`config.mk`:
```
export PLATFORM = asap7
export DESIGN_NAME = cl2_irq_ctrl
export DESIGN_NICKNAME = d
export VERILOG_FILES = /design/src/rtl/cl2_csr_reg_pkg.sv /design/src/rtl/cl2_irq_sync.sv /design/src/rtl/cl2_irq_ctrl.sv
export SDC_FILE = /design/constraint.sdc
export NUM_CORES = 1
export LEC_CHECK = 0
export BUFFER_PORTS_ARGS = -buffer_cell BUFx2_ASAP7_75t_R
export CORE_ASPECT_RATIO = 0.9
export CORE_UTILIZATION = 37
export CORNER = BC
export CTS_BUF_LIST = BUFx2_ASAP7_75t_R BUFx4_ASAP7_75t_R BUFx8_ASAP7_75t_R
export DETAILED_ROUTE_END_ITERATION = 6
export GPL_TIMING_DRIVEN = 0
export PLACE_DENSITY = 0.94
export SLEW_MARGIN = 20
export SYNTH_ARGS = -nofsm -noshare
export SYNTH_HDL_FRONTEND = slang
export SYNTH_SLANG_ARGS = --single-unit
```
`constraint.sdc`:
```
# times in ps, capacitances in fF
create_clock -name clk_i -period 200 [get_ports clk_i]
set_input_delay 40 -clock clk_i [delete_from_list [all_inputs] [get_ports clk_i]]
set_output_delay 40 -clock clk_i [all_outputs]
set_load 1 [all_outputs]
```
`src/rtl/cl2_csr_reg_pkg.sv`:
```
// cl2_csr_reg_pkg
//   Shared CSR-side definitions for the cl2 interrupt controller:
//   - cl2_csr_mip_reg_t / cl2_csr_mie_reg_t : bit layouts of mip and mie
//   - IRQ_CAUSE_* : machine interrupt exception codes
//   - IRQ_PRIO    : causes listed highest priority first
//   - cl2_irq_state_e : request/acknowledge FSM states
//   - irq_pick()  : highest-priority cause present in a pending word
// No ports; imported by cl2_irq_ctrl.
package cl2_csr_reg_pkg;

  typedef struct packed {
    logic [17:0] zero_31_14;
    logic        lcofip;     // 13
    logic        zero_12;
    logic        meip;       // 11
    logic        zero_10;
    logic        seip;       // 9
    logic        zero_8;
    logic        mtip;       // 7
    logic        zero_6;
    logic        stip;       // 5
    logic        zero_4;
    logic        msip;       // 3
    logic        zero_2;
    logic        ssip;       // 1
    logic        zero_0;
  } cl2_csr_mip_reg_t;

  typedef struct packed {
    logic [17:0] zero_31_14;
    logic        lcofie;
    logic        zero_12;
    logic        meie;
    logic        zero_10;
    logic        seie;
    logic        zero_8;
    logic        mtie;
    logic        zero_6;
    logic        stie;
    logic        zero_4;
    logic        msie;
    logic        zero_2;
    logic        ssie;
    logic        zero_0;
  } cl2_csr_mie_reg_t;

  localparam logic [4:0] IRQ_CAUSE_SSI   = 5'd1;
  localparam logic [4:0] IRQ_CAUSE_MSI   = 5'd3;
  localparam logic [4:0] IRQ_CAUSE_STI   = 5'd5;
  localparam logic [4:0] IRQ_CAUSE_MTI   = 5'd7;
  localparam logic [4:0] IRQ_CAUSE_SEI   = 5'd9;
  localparam logic [4:0] IRQ_CAUSE_MEI   = 5'd11;
  localparam logic [4:0] IRQ_CAUSE_LCOFI = 5'd13;

  localparam int IRQ_NUM = 7;

  // Highest priority first.
  localparam logic [4:0] IRQ_PRIO [IRQ_NUM] = '{
    IRQ_CAUSE_MEI, IRQ_CAUSE_MSI, IRQ_CAUSE_MTI, IRQ_CAUSE_SEI,
    IRQ_CAUSE_SSI, IRQ_CAUSE_STI, IRQ_CAUSE_LCOFI
  };

  typedef enum logic [1:0] {
    IDLE  = 2'd0,
    REQ   = 2'd1,
    TAKEN = 2'd2
  } cl2_irq_state_e;

  // Returns the code of the highest-priority set bit; 0 if none is set.
  function automatic logic [4:0] irq_pick(input logic [31:0] pend);
    logic [4:0] cause;
    logic       found;
    cause = '0;
    found = 1'b0;
    for (int i = 0; i < IRQ_NUM; i++) begin
      if (!found && pend[IRQ_PRIO[i]]) begin
        cause = IRQ_PRIO[i];
        found = 1'b1;
      end
    end
    return cause;
  endfunction

endpackage

```
`src/rtl/cl2_irq_sync.sv`:
```
// cl2_irq_sync
//   1-bit two-flop synchronizer, asynchronous active-low reset to 0.
// Ports:
//   clk_i   : destination clock
//   rst_n_i : asynchronous active-low reset
//   d_i     : asynchronous input
//   q_o     : synchronized output (second flop)
module cl2_irq_sync (
  input  logic clk_i,
  input  logic rst_n_i,
  input  logic d_i,
  output logic q_o
);

  logic meta_q;
  logic sync_q;

  always_ff @(posedge clk_i or negedge rst_n_i) begin
    if (!rst_n_i) begin
      meta_q <= 1'b0;
      sync_q <= 1'b0;
    end else begin
      meta_q <= d_i;
      sync_q <= meta_q;
    end
  end

  assign q_o = sync_q;

endmodule

```
`src/rtl/cl2_irq_ctrl.sv`:
```
// cl2_irq_ctrl
//   Machine-level interrupt controller for the cl2 core. Builds the
//   architectural mip value from the external lines, the counter-overflow
//   flag and software-written supervisor bits, gates it with mie, the
//   global enable and privilege, and raises one prioritised request with
//   its cause over a request/acknowledge handshake.
//   Build option: CL2_IRQ_SYNC_EN -- when defined, meip/mtip/msip pass
//   through two-flop synchronizers (2-clock latency); otherwise they are
//   captured by a single register (1-clock latency, synchronous inputs).
// Ports:
//   clk_i, rst_n_i      : clock, asynchronous active-low reset
//   meip_i/mtip_i/msip_i: external interrupt lines
//   lcofip_i            : counter-overflow flag (synchronous)
//   mip_we_i/mip_wdata_i: software write of mip (ssip/stip/seip only)
//   mie_i, mstatus_mie_i, priv_i : enable word, global enable, privilege
//   mip_o               : architectural mip
//   irq_req_o/irq_cause_o/irq_ack_i : request handshake to trap logic
//   wake_o              : WFI wake (pending & enabled, ignores global enable)
module cl2_irq_ctrl
  import cl2_csr_reg_pkg::*;
#(
  parameter int XLEN    = 32,
  parameter int CAUSE_W = 5
) (
  input  logic               clk_i,
  input  logic               rst_n_i,
  input  logic               meip_i,
  input  logic               mtip_i,
  input  logic               msip_i,
  input  logic               lcofip_i,
  input  logic               mip_we_i,
  input  logic [XLEN-1:0]    mip_wdata_i,
  input  logic [XLEN-1:0]    mie_i,
  input  logic               mstatus_mie_i,
  input  logic [1:0]         priv_i,
  output logic [XLEN-1:0]    mip_o,
  output logic               irq_req_o,
  output logic [CAUSE_W-1:0] irq_cause_o,
  input  logic               irq_ack_i,
  output logic               wake_o
);

  // {meip, mtip, msip} as seen by mip
  logic [2:0] hw_lines;

`ifdef CL2_IRQ_SYNC_EN
  // The synchronizer's second flop is the mip storage for these bits.
  cl2_irq_sync u_sync_meip (
    .clk_i   (clk_i),
    .rst_n_i (rst_n_i),
    .d_i     (meip_i),
    .q_o     (hw_lines[2])
  );
  cl2_irq_sync u_sync_mtip (
    .clk_i   (clk_i),
    .rst_n_i (rst_n_i),
    .d_i     (mtip_i),
    .q_o     (hw_lines[1])
  );
  cl2_irq_sync u_sync_msip (
    .clk_i   (clk_i),
    .rst_n_i (rst_n_i),
    .d_i     (msip_i),
    .q_o     (hw_lines[0])
  );
`else
  logic [2:0] hw_q;

  always_ff @(posedge clk_i or negedge rst_n_i) begin
    if (!rst_n_i) begin
      hw_q <= '0;
    end else begin
      hw_q <= {meip_i, mtip_i, msip_i};
    end
  end

  assign hw_lines = hw_q;
`endif

  // Counter-overflow flag and software-owned supervisor bits.
  logic lcofip_q;
  logic ssip_q, ssip_d;
  logic stip_q, stip_d;
  logic seip_q, seip_d;

  always_comb begin
    ssip_d = ssip_q;
    stip_d = stip_q;
    seip_d = seip_q;
    if (mip_we_i) begin
      ssip_d = mip_wdata_i[1];
      stip_d = mip_wdata_i[5];
      seip_d = mip_wdata_i[9];
    end
  end

  always_ff @(posedge clk_i or negedge rst_n_i) begin
    if (!rst_n_i) begin
      lcofip_q <= 1'b0;
      ssip_q   <= 1'b0;
      stip_q   <= 1'b0;
      seip_q   <= 1'b0;
    end else begin
      lcofip_q <= lcofip_i;
      ssip_q   <= ssip_d;
      stip_q   <= stip_d;
      seip_q   <= seip_d;
    end
  end

  // Only bits 1, 5 and 9 of the write data are architecturally writable.
  logic unused_wdata;
  assign unused_wdata = ^{mip_wdata_i[XLEN-1:10], mip_wdata_i[8:6],
                          mip_wdata_i[4:2], mip_wdata_i[0]};

  cl2_csr_mip_reg_t mip_s;

  always_comb begin
    mip_s        = '0;
    mip_s.meip   = hw_lines[2];
    mip_s.mtip   = hw_lines[1];
    mip_s.msip   = hw_lines[0];
    mip_s.lcofip = lcofip_q;
    mip_s.ssip   = ssip_q;
    mip_s.stip   = stip_q;
    mip_s.seip   = seip_q;
  end

  assign mip_o = XLEN'(mip_s);

  logic [31:0] pend;
  logic        gie;

  assign pend   = mip_s & mie_i[31:0];
  assign gie    = (priv_i != 2'b11) | mstatus_mie_i;
  assign wake_o = |pend;

  // Request FSM
  cl2_irq_state_e state_q, state_d;
  logic [4:0]     cause_q, cause_d;

  always_comb begin
    state_d = state_q;
    cause_d = cause_q;
    case (state_q)
      // TAKEN spends its one cycle with the request low, then evaluates
      // exactly as IDLE does, so a still-pending source re-requests after
      // a single dead cycle and sees the updated mstatus.MIE.
      IDLE, TAKEN: begin
        state_d = IDLE;
        if (gie && (|pend)) begin
          state_d = REQ;
          cause_d = irq_pick(pend);
        end
      end
      REQ: begin
        if (irq_ack_i) begin
          state_d = TAKEN;
        end else if (!gie || !pend[cause_q]) begin
          state_d = IDLE;
        end
      end
      default: state_d = IDLE;
    endcase
  end

  always_ff @(posedge clk_i or negedge rst_n_i) begin
    if (!rst_n_i) begin
      state_q <= IDLE;
      cause_q <= '0;
    end else begin
      state_q <= state_d;
      cause_q <= cause_d;
    end
  end

  assign irq_req_o   = (state_q == REQ);
  assign irq_cause_o = CAUSE_W'(cause_q);

endmodule

```
# ---- After elaboration in Yosys (flattened, before gate mapping)
# Index checks and enable logic that the tools add are counted.
# W data, S select, Z words.
dict set report word_totals {
  ff_bits 14
}
dict set report classes {
  muxes 31
  bitwise_logic 2
  order_cmp 1
  n_eq_ne 4
  n_reduce_logical 20
}
# op n
set ops {}
lappend ops {{$and A14 B32 Y32} 1}
lappend ops {{$reduce_or A32 Y1} 1}
lappend ops {{$mux W5} 6}
lappend ops {{$mux W1} 20}
lappend ops {{$logic_not A1 Y1} 8}
lappend ops {{$logic_and A1 B1 Y1} 7}
lappend ops {{$lt A5 B6 Y1 const B} 1}
lappend ops {{$bmux W1 S5} 1}
lappend ops {{$mux W2} 2}
lappend ops {{$mux W4} 1}
lappend ops {{$pmux W2 S2} 1}
lappend ops {{$ne A3 B1 Y1 const B} 1}
lappend ops {{$eq A2 B1 Y1 const B} 1}
lappend ops {{$eq A2 B2 Y1 const B} 1}
lappend ops {{$logic_not A2 Y1} 1}
lappend ops {{$ne A2 B2 Y1 const B} 1}
lappend ops {{$reduce_and A2 Y1} 1}
lappend ops {{$reduce_or A2 Y1} 1}
lappend ops {{$logic_or A1 B1 Y1} 1}
lappend ops {{$or A1 B1 Y1} 1}

# ---- Logic depth before layout (Yosys ltp)
# Gate-level depths: netlist (run 1).
dict set report logic_depth {
  ltp_word 33
  mapped_depth 5
  depth_no_buf 5
}

# ---- Worst setup path before layout (run 1)
# OpenSTA, ideal clock, no wires.
dict set report synth_timing {
  kind {reg2reg}
  startpoint {register cause_q[1], in the netlist irq_cause_o[1]}
  endpoint {register state_q[0]}
  stages_incl_launch_ff 5
  setup_time_ps 15.0
  n_path_buf 0
  synth_period_minus_slack_ps 157.6
  arrival_time_ps 142.5
  path_slack_ps 42.4
  path_cell_list {DFFASRHQNx1 > OR3x2 > AND4x1 > OR5x1 > OAI21x1}
}
dict set report synth_via {
  elab_chain_len 5
}
# item line
set synth_lines {}
lappend synth_lines {{start, declared} cl2_irq_ctrl.sv:140} ;# logic [4:0] cause_q, cause_d;
lappend synth_lines {{start signal, assigned} cl2_irq_ctrl.sv:173} ;# cause_q <= cause_d;
lappend synth_lines {{$bmux W1 S5} cl2_irq_ctrl.sv:159} ;# end else if (!gie || !pend[cause_q]) begin
lappend synth_lines {{$mux W1 (implied by the code)} cl2_irq_ctrl.sv:159}
lappend synth_lines {{$logic_not A1 Y1} cl2_irq_ctrl.sv:159}
lappend synth_lines {{$logic_or A1 B1 Y1} cl2_irq_ctrl.sv:159}
lappend synth_lines {{$ne A3 B1 Y1 (no source line)} -}
lappend synth_lines {{end signal, assigned} cl2_irq_ctrl.sv:172} ;# state_q <= state_d;
lappend synth_lines {{end, declared} cl2_irq_ctrl.sv:139} ;# cl2_irq_state_e state_q, state_d;
# No other way between the ends. The select of a mux whose other input is x is not followed.
# A chain may end at the register's enable or synchronous reset.

# ---- Final worst setup path (run 1)
dict set report layout_timing {
  startpoint {register ssip_q}
  endpoint {output wake_o}
}
dict set report layout_via {
  elab_chain_len 2
}
# item line
set layout_lines {}
lappend layout_lines {{start, declared} cl2_irq_ctrl.sv:82} ;# logic ssip_q, ssip_d;
lappend layout_lines {{start signal, assigned} cl2_irq_ctrl.sv:105} ;# ssip_q <= ssip_d;
lappend layout_lines {{$and A14 B32 Y32} cl2_irq_ctrl.sv:134} ;# assign pend = mip_s & mie_i[31:0];
lappend layout_lines {{$reduce_or A32 Y1} cl2_irq_ctrl.sv:136} ;# assign wake_o = |pend;
lappend layout_lines {{end, declared} cl2_irq_ctrl.sv:40} ;# output logic wake_o
# No other way between the ends.

==> results of run 1 <==
## power breakdown
part	switching (uW)	internal [uW]	leakage, uW	total (uW)
logic	83.9	89.6	0.00697	173
registers	26.4	113	0.00154	140
clock network	30.8	26.6	0.000174	57.3
total	141	230	0.00868	371
## worst min-delay path by stage
stage                                  to                  startpoint  slack, ps
6_report            hw_lines[1]$_DFF_PN0_                      mtip_i          7
5_1_grt             hw_lines[1]$_DFF_PN0_                      mtip_i          5
4_1_cts             hw_lines[1]$_DFF_PN0_                      mtip_i          6
3_5_place_dp   irq_cause_o[0]$_DFFE_PN0P_  irq_cause_o[0]$_DFFE_PN0P_         41
3_3_place_gp   irq_cause_o[0]$_DFFE_PN0P_  irq_cause_o[0]$_DFFE_PN0P_         40
2_1_floorplan       hw_lines[0]$_DFF_PN0_                     rst_n_i         23
## metrics by stage
stage	total power, uW	setup slack [ps]
detailed placement	316	37.2
global placement	314	37.4
floorplan	268	42.4
CTS	372	14.2
finish	371	15.1
global route	386	8.43
## worst max-delay path, delay by kind of cell, from the launching register on
kind / cells / cell delay [ps]
DFF: 1 / 51
buffers and inverters: 2 / 29
AOI/OAI and AO/OA: 1 / 18
and+or+nand+nor: 1 / 15
## sequential cells by signal, indices dropped and copies added (netlist names)
register	cells
irq_cause_o	4
state_q	2
ssip_q	1
stip_q	1
seip_q	1
hw_lines	3
lcofip_q	1
## metal layers
| layer | routed length, um | track usage (%) | share of wire (%) |
|---|---|---|---|
| M5 | 27 | 3.70 | 10 |
| M7 | 0 | 0 | 0 |
| M3 | 101 | 8.82 | 39 |
| M4 | 32 | 2.73 | 12 |
| M2 | 98 | 12.4 | 38 |
| M6 | 0 | 0 | 0 |
## cells by family after synthesis
group / count (synthesis) / share of synthesized area [%]
and+or+nand+nor: 25 / 19.0
AOI/OAI and AO/OA: 18 / 17.3
other: 2 / 0.684
DFF: 13 / 38.5
buffers and inverters: 48 / 24.4
## cell usage in the layout (no fill, tap or decap)
cell / instances
AND2x2: 2
AND3x1: 4
AND4x1: 1
AND4x2: 3
AO21x1: 5
AO21x2: 1
AO22x1: 1
AO31x2: 1
AOI22x1: 4
BUFx2: 67
DFFASRHQNx1: 13
INVx1: 11
INVx2: 6
INVx5: 1
NAND2x1: 5
NAND3x1: 1
NOR2x1: 4
OA21x2: 2
OA222x2: 1
OAI21x1: 3
OR3x1: 1
OR3x2: 1
OR4x1: 2
OR5x1: 1
TIEHIx1: 13
TIELOx1: 26
## layout make-up
cell class	count	area, um^2	area share (%)
repair buffers	33	2.41	13.2
multi-input cells	43	4.65	25.5
plain buffers	30	2.19	12.0
flip-flops and latches	13	4.93	27.0
clock buffers	4	0.292	1.60
inverters	18	0.933	5.11
well taps	40	1.17	6.38
tie cells	39	1.71	9.34
==> reports/results.txt, run 1 <==
status - completed
post-CTS resize count - 0
clk root buf - BUFx2
fmax - 5410 MHz
Min Hold Slack - 6.93 ps
Routability Congestion - 0.507
Post-CTS Hold Buffers - 0
via count - 1024
Worst setup EP type - output pin
fin util - 55.0%
Clock transition at path regs - 17 ps
synth-to-layout area growth - 42.9%
startpoint types - register
cell area after layout - 18.3 um^2
worst-path cell chain - INVx2 > AOI22x1 > NAND3x1 > BUFx2
Slew Limit Fails - 0
worst vdd ir - 4.10 mV
share of cells above drive strength 1 - 47.2%
Max-Cap Viols - 0
Post-Synthesis Cells - 106
setup tns final - 0 ps
crit path capture - wake_o
Reg2Reg Setup Slack - 35 ps
core footprint - 33.2 um^2
Fin. Hold Viols - 0
Die H - 7.58 um
Slew headroom - 83.0%
# Post-CTS Setup Buffers - 0
DP Area - 18.0 um^2
vias in the first global route - 1030
worst slew pin tran - 54.4 ps
worst clock skew - 1.66 ps
required time worst endpoint - 160 ps
Row Count - 20
post-route ant nets - 0
IO buf count - 33
worst reg2reg startpoint - irq_cause_o[1]$_DFFE_PN0P_
most common cell in the netlist - BUFx2
drt via density - 4.65
min-delay worst type - primary input to register
first-pass GRT wire length - 430 um
nets@finish - 256
largest cells by area after synthesis - DFFASRHQNx1, BUFx2, AOI22x1, INVx1, AO21x1
hpwl dp - 233 um
largest net degree at the start of global routing - 14
starting density of the core - 38.5%
Mean Syn Cell Area - 0.121 um^2
FF-to-FF End - state_q[0]$_DFFE_PN0P_
RSZ-0062 raised after global routing - no
total CTS buffers - 3
crit share post-route - 92.5%
Power Dens Cells - 20300 mW/mm^2
Leak - 0.00868 uW
die area - 62.1 um^2
Yosys reg bits - 13
async set or reset register ratio after synthesis - 100%
share of the yosys chip area belonging to registers - 38.5%
commonest cells in the synthesized netlist - BUFx2, DFFASRHQNx1, INVx1
slowest stage cell, crit path - DFFASRHQNx1
peak per-stage delay on the critical path - 51 ps
largest area contributor in the netlist - DFFASRHQNx1
Inserted Diodes - 0
boundary pin count - 114
setup violators final - 0
H-tree depth - 1
warnings from Yosys - 1
CTS tree - built
crit-path max FO - 3
final cell count without fillers - 220
Yosys top cell area share - 38.5%
total track usage - 5.51%
Final Critical Period - 185 ps
CTS sink count - 13
die width - 8.20 um
DRT iter0 DRCs - 18
WS Path Type - register to output pin
Worst R2R Path Depth - 4
total gr overflow - 0
Worst Hold Depth - 1
Post-Syn Area - 12.8 um^2
Yosys cell types - 26
Fillers - 191
worst setup path start - ssip_q$_DFFE_PN0P_
per-cell routed wire length - 1.18 um
clk buf depth - 2
Top FF cell, synth - DFFASRHQNx1
dpl cells - 216
drt pass-1 iters - 3
WP data arrival - 145 ps
drc violations - 0
routed wire length - 259 um
latest clock arrival within the worst-skew pair - 30 ps
No activity file was read; power rests on OpenSTA's default activity.
==> run 2: changes to the inputs <==
- ABC_AREA: not set -> 1
- CORE_UTILIZATION: 37 -> 39
- CTS_BUF_LIST: BUFx2_ASAP7_75t_R BUFx4_ASAP7_75t_R BUFx8_ASAP7_75t_R -> BUFx4_ASAP7_75t_R BUFx8_ASAP7_75t_R
==> reports/results.txt, run 2 <==
Fin. Hold Viols - 0
starting density of the core - 40.0%
H-tree depth - 1
Reg2Reg Setup Slack - 33 ps
async set or reset register ratio after synthesis - 100%
die area - 65.4 um^2
Slew Limit Fails - 0
routed wire length - 279 um
Max-Cap Viols - 0
min-delay worst type - primary input to register
Yosys reg bits - 13
worst slew pin tran - 44.1 ps
RSZ-0062 raised after global routing - yes
largest cells by area after synthesis - DFFASRHQNx1, BUFx2, NAND2x1, NAND2x2, NOR2x1
total CTS buffers - 3
warnings from Yosys - 1
WS Path Type - register to output pin
Post-CTS Hold Buffers - 0
crit-path max FO - 4
Routability Congestion - 0.504
Post-Synthesis Cells - 119
Power Dens Cells - 20300 mW/mm^2
crit path capture - wake_o
total track usage - 5.27%
worst clock skew - 1.34 ps
vias in the first global route - 1100
required time worst endpoint - 160 ps
max reg flops - 4
share of cells above drive strength 1 - 48.0%
status - completed
startpoint types - register
Fillers - 194
clk buf depth - 2
Inserted Diodes - 0
hpwl dp - 245 um
worst setup path start - ssip_q$_DFFE_PN0P_
leading cell types in the layout, fill and taps excluded - BUFx2, TIELOx1, DFFASRHQNx1, TIEHIx1
Row Count - 21
nets@finish - 280
drt pass-1 iters - 3
via count - 1127
boundary pin count - 114
Final Critical Period - 199 ps
most common cell in the netlist - BUFx2
commonest cells in the synthesized netlist - BUFx2, DFFASRHQNx1, INVx1, NAND2x1, NOR2x1
worst reg2reg startpoint - hw_lines[0]$_DFF_PN0_
drc violations - 0
fmax - 5010 MHz
Worst setup EP type - output pin
FF-to-FF End - irq_cause_o[1]$_DFFE_PN0P_
largest net degree at the start of global routing - 14
Die H - 7.77 um
die width - 8.41 um
CTS tree - built
CTS sink count - 13
latest clock arrival within the worst-skew pair - 36 ps
Tot Pwr - 428 uW
Slew headroom - 86.2%
IO buf count - 33
DRT iter0 DRCs - 6
crit share post-route - 99.7%
total gr overflow - 0
share of the yosys chip area belonging to registers - 34.1%
Post-Syn Area - 14.4 um^2
drt via density - 4.58
Clock transition at path regs - 13 ps
Yosys top cell area share - 34.1%
Top FF cell, synth - DFFASRHQNx1
synth-to-layout area growth - 46.0%
Yosys cell types - 24
clk root buf - BUFx4
commonest non-fill, non-tap cell in the layout - BUFx2
largest area contributor in the netlist - DFFASRHQNx1
core footprint - 36.1 um^2
WP data arrival - 159 ps
Leak - 0.0112 uW
Worst R2R Path Depth - 8
setup tns final - 0 ps
per-cell routed wire length - 1.13 um
worst vdd ir - 5.12 mV
Mean Syn Cell Area - 0.121 um^2
first-pass GRT wire length - 423 um
post-route ant nets - 0
setup violators final - 0
[run 2: final cells by class]
cell class | instances | area, um^2 | share of cell area [%]
multi-input cells | 54 | 6.12 | 29.1
flip-flops and latches | 13 | 4.93 | 23.4
repair buffers | 44 | 3.38 | 16.1
plain buffers | 30 | 2.19 | 10.4
tie cells | 39 | 1.71 | 8.10
well taps | 42 | 1.22 | 5.81
inverters | 20 | 1.11 | 5.26
clock buffers | 4 | 0.408 | 1.94
[run 2: how the worst min path moves through the flow]
stage | from | end | slack (ps) | depth (start not counted)
global route | mtip_i | hw_lines[1]$_DFF_PN0_ | 0.8 | 1
finish | mtip_i | hw_lines[1]$_DFF_PN0_ | 2 | 1
floorplan | rst_n_i | hw_lines[0]$_DFF_PN0_ | 23 | 0
CTS | mtip_i | hw_lines[1]$_DFF_PN0_ | 1 | 1
detailed placement | irq_cause_o[0]$_DFFE_PN0P_ | irq_cause_o[0]$_DFFE_PN0P_ | 41 | 1
global placement | irq_cause_o[0]$_DFFE_PN0P_ | irq_cause_o[0]$_DFFE_PN0P_ | 40 | 1
[run 2: logic make-up (layout without fill, tap and decap cells)]
| logic type | after synthesis | in the layout | share of synthesized area [%] |
|---|---|---|---|
| AO/OA/AOI/OAI | 14 | 14 | 11.4 |
| buffers and inverters | 50 | 98 | 22.8 |
| flip-flops | 13 | 13 | 34.1 |
| other | 2 | 39 | 0.606 |
| AND/OR/NAND/NOR | 40 | 40 | 31.0 |
[run 2: what timing repair did]
action / in CTS / in global routing
endpoints found under the setup margin: 1 / 1
pin swaps: 4 / 3
setup buffers: 9 / 2
gates resized for setup: 0 / 1
[run 2: power by group]
part,internal (uW),switching [uW]
clock,47.6,31.8
sequential,114,23.5
combinational,99.5,112
[run 2: worst max-delay path, cell delays in order, from the launching register on]
cell and delay [ps]:
DFFASRHQNx1 48, INVx3 10, NAND2x2 11, NAND3x2 16, NOR3x1 15, INVx1 9, BUFx3 13
[run 2: metrics by stage]
step / instance area, um^2 / hold WS, ps / utilization (%) / std cells / worst slack [ps]
final: 21.1 / 1.77 / 58.3 / 246 / 0.574
after floorplan: 16.1 / 23.1 / - / 156 / 46.7
after global placement: 19.7 / 40.3 / 54.5 / 231 / 29.0
after global routing: 21.1 / 0.777 / 58.3 / 246 / -4.28
after CTS: 20.9 / 1.43 / 57.8 / 244 / 0.936
after detailed placement: 19.7 / 40.9 / 54.5 / 231 / 27.2
[run 2: routing by layer]
layer / GRT usage (%) / wire, um / up-vias
M7: 0 / 0 / -
M4: 3.70 / 42 / 35
M1: - / - / 461
M5: 3.27 / 28 / 0
M3: 9.98 / 121 / 79
M6: 0 / 0 / 0
M2: 9.26 / 88 / 552
==> run 3: changes to the inputs <==
- BUFFER_PORTS_ARGS: -buffer_cell BUFx2_ASAP7_75t_R -> -buffer_cell BUFx4_ASAP7_75t_R
==> reports/results.txt, run 3 (synthesis gave the netlist of run 2 again) <==
worst vdd ir - 5.93 mV
Post-CTS Hold Buffers - 0
Slew Limit Fails - 0
clk root buf - BUFx4
IO buf count - 33
Routability Congestion - 0.503
per-cell routed wire length - 1.18 um
Min Hold Slack - 4.05 ps
Inserted Diodes - 0
Leak - 0.0122 uW
synth-to-layout area growth - 52.0%
slowest stage cell, crit path - DFFASRHQNx1
clk buf depth - 2
required time worst endpoint - 160 ps
max reg flops - 4
Worst setup EP type - output pin
worst slew pin tran - 40.9 ps
drc violations - 0
routed wire length - 288 um
drt via density - 4.56
dpl cells - 231
largest net degree at the start of global routing - 14
DRT iter0 DRCs - 1
Max-Cap Viols - 0
H-tree depth - 1
worst-path cell chain - INVx3 > NAND2x2 > NAND3x2 > NOR3x1 > INVx1 > BUFx4f
Power Dens Cells - 20400 mW/mm^2
die area - 65.4 um^2
min-delay worst type - primary input to asynchronous set/reset pin
starting density of the core - 40.0%
status - completed
Tot Pwr - 447 uW
WP data arrival - 160 ps
nets@finish - 279
WS Path Type - register to output pin
startpoint types - register
core footprint - 36.1 um^2
Clock transition at path regs - 13 ps
total track usage - 5.82%
post-route ant nets - 0
first-pass GRT wire length - 471 um
Slew headroom - 87.2%
CTS sink count - 13
latest clock arrival within the worst-skew pair - 36 ps
total gr overflow - 0
die width - 8.41 um
via count - 1118
commonest non-fill, non-tap cell in the layout - BUFx4
share of cells above drive strength 1 - 47.8%
worst clock skew - 1.33 ps
total CTS buffers - 3
leading cell types in the layout, fill and taps excluded - BUFx4, BUFx2, TIELOx1
setup violators final - 0
Crit path buffers/inverters - 3
Die H - 7.77 um
RSZ-0062 raised after global routing - yes
delay-heaviest family, CP - flip-flops
CTS tree - built
peak per-stage delay on the critical path - 49 ps
vias in the first global route - 1188
hpwl dp - 248 um
crit share post-route - 100%
fin util - 60.7%
setup tns final - 0 ps
final cell count without fillers - 245
drt pass-1 iters - 2
boundary pin count - 114
Final Critical Period - 200 ps
fmax - 5000 MHz
crit-path max FO - 4
Row Count - 21
Fin. Hold Viols - 0
-- run 3: cell count changes in the layout (fill, tap and decap cells not counted) --
| cell | change |
|---|---|
| BUFx4 | +32 |
| BUFx3 | -2 |
| BUFx2 | -32 |
| BUFx4f | +1 |
-- run 3: power by group --
part	total, uW	switching [uW]	internal, uW
clock	79.4	31.9	47.6
combinational	230	113	117
sequential	137	23.9	114
total	447	168	278
-- run 3: per-stage QoR --
step	cell area (um^2)	worst slack, ps
floorplan	16.1	46.7
global placement	20.6	25.1
detailed placement	20.6	24.0
CTS	21.9	0.150
global route	21.9	-5.74
finish	21.9	0.00687
-- run 3: worst reg2reg max path: stages, from the launching register on --
cell and delay (ps):
DFFASRHQNx1 52, INVx4 10, NAND2x2 9, NAND3x2 13, BUFx3 18, NOR2x2 9, AOI21x1 18, INVx3 12
AOI21x1 10
-- run 3: cell type report --
type / count / area, um^2
buffer: 30 / 2.19
sequential: 13 / 4.93
multi-input combinational: 54 / 6.12
inverter: 20 / 1.11
tap: 42 / 1.22
timing repair buffer: 43 / 4.26
tie: 39 / 1.71
fill: 204 / 14.2
clock buffer: 4 / 0.408
-- run 3: layer usage --
metal / wire length [um] / global-route usage (%) / vias to the layer above / share of wire [%]
M1: - / - / 459 / -
M2: 93 / 10.2 / 541 / 32
M3: 121 / 11.0 / 84 / 42
M4: 42 / 4.09 / 34 / 15
M5: 30 / 3.68 / 0 / 10
M6: 0 / 0 / 0 / 0
M7: 0 / 0 / - / 0
-- run 3: final timing paths --
check,start,end,slack (ps),depth (start not counted)
max,ssip_q$_DFFE_PN0P_,wake_o,0.007,6
min,rst_n_i,irq_cause_o[0]$_DFFE_PN0P_,4,1
max reg2reg,hw_lines[0]$_DFF_PN0_,irq_cause_o[1]$_DFFE_PN0P_,36,8
min reg2reg,irq_cause_o[0]$_DFFE_PN0P_,irq_cause_o[0]$_DFFE_PN0P_,41,1
max in group asynchronous,rst_n_i,hw_lines[0]$_DFF_PN0_,184,1
min in group clk_i,lcofip_i,lcofip_q$_DFF_PN0_,7,1
-- run 3: timing repair --
item	CTS	global route
setup buffers	9	1
gates resized for setup	1	0
endpoints found under the setup margin	1	1
pin swaps	7	0
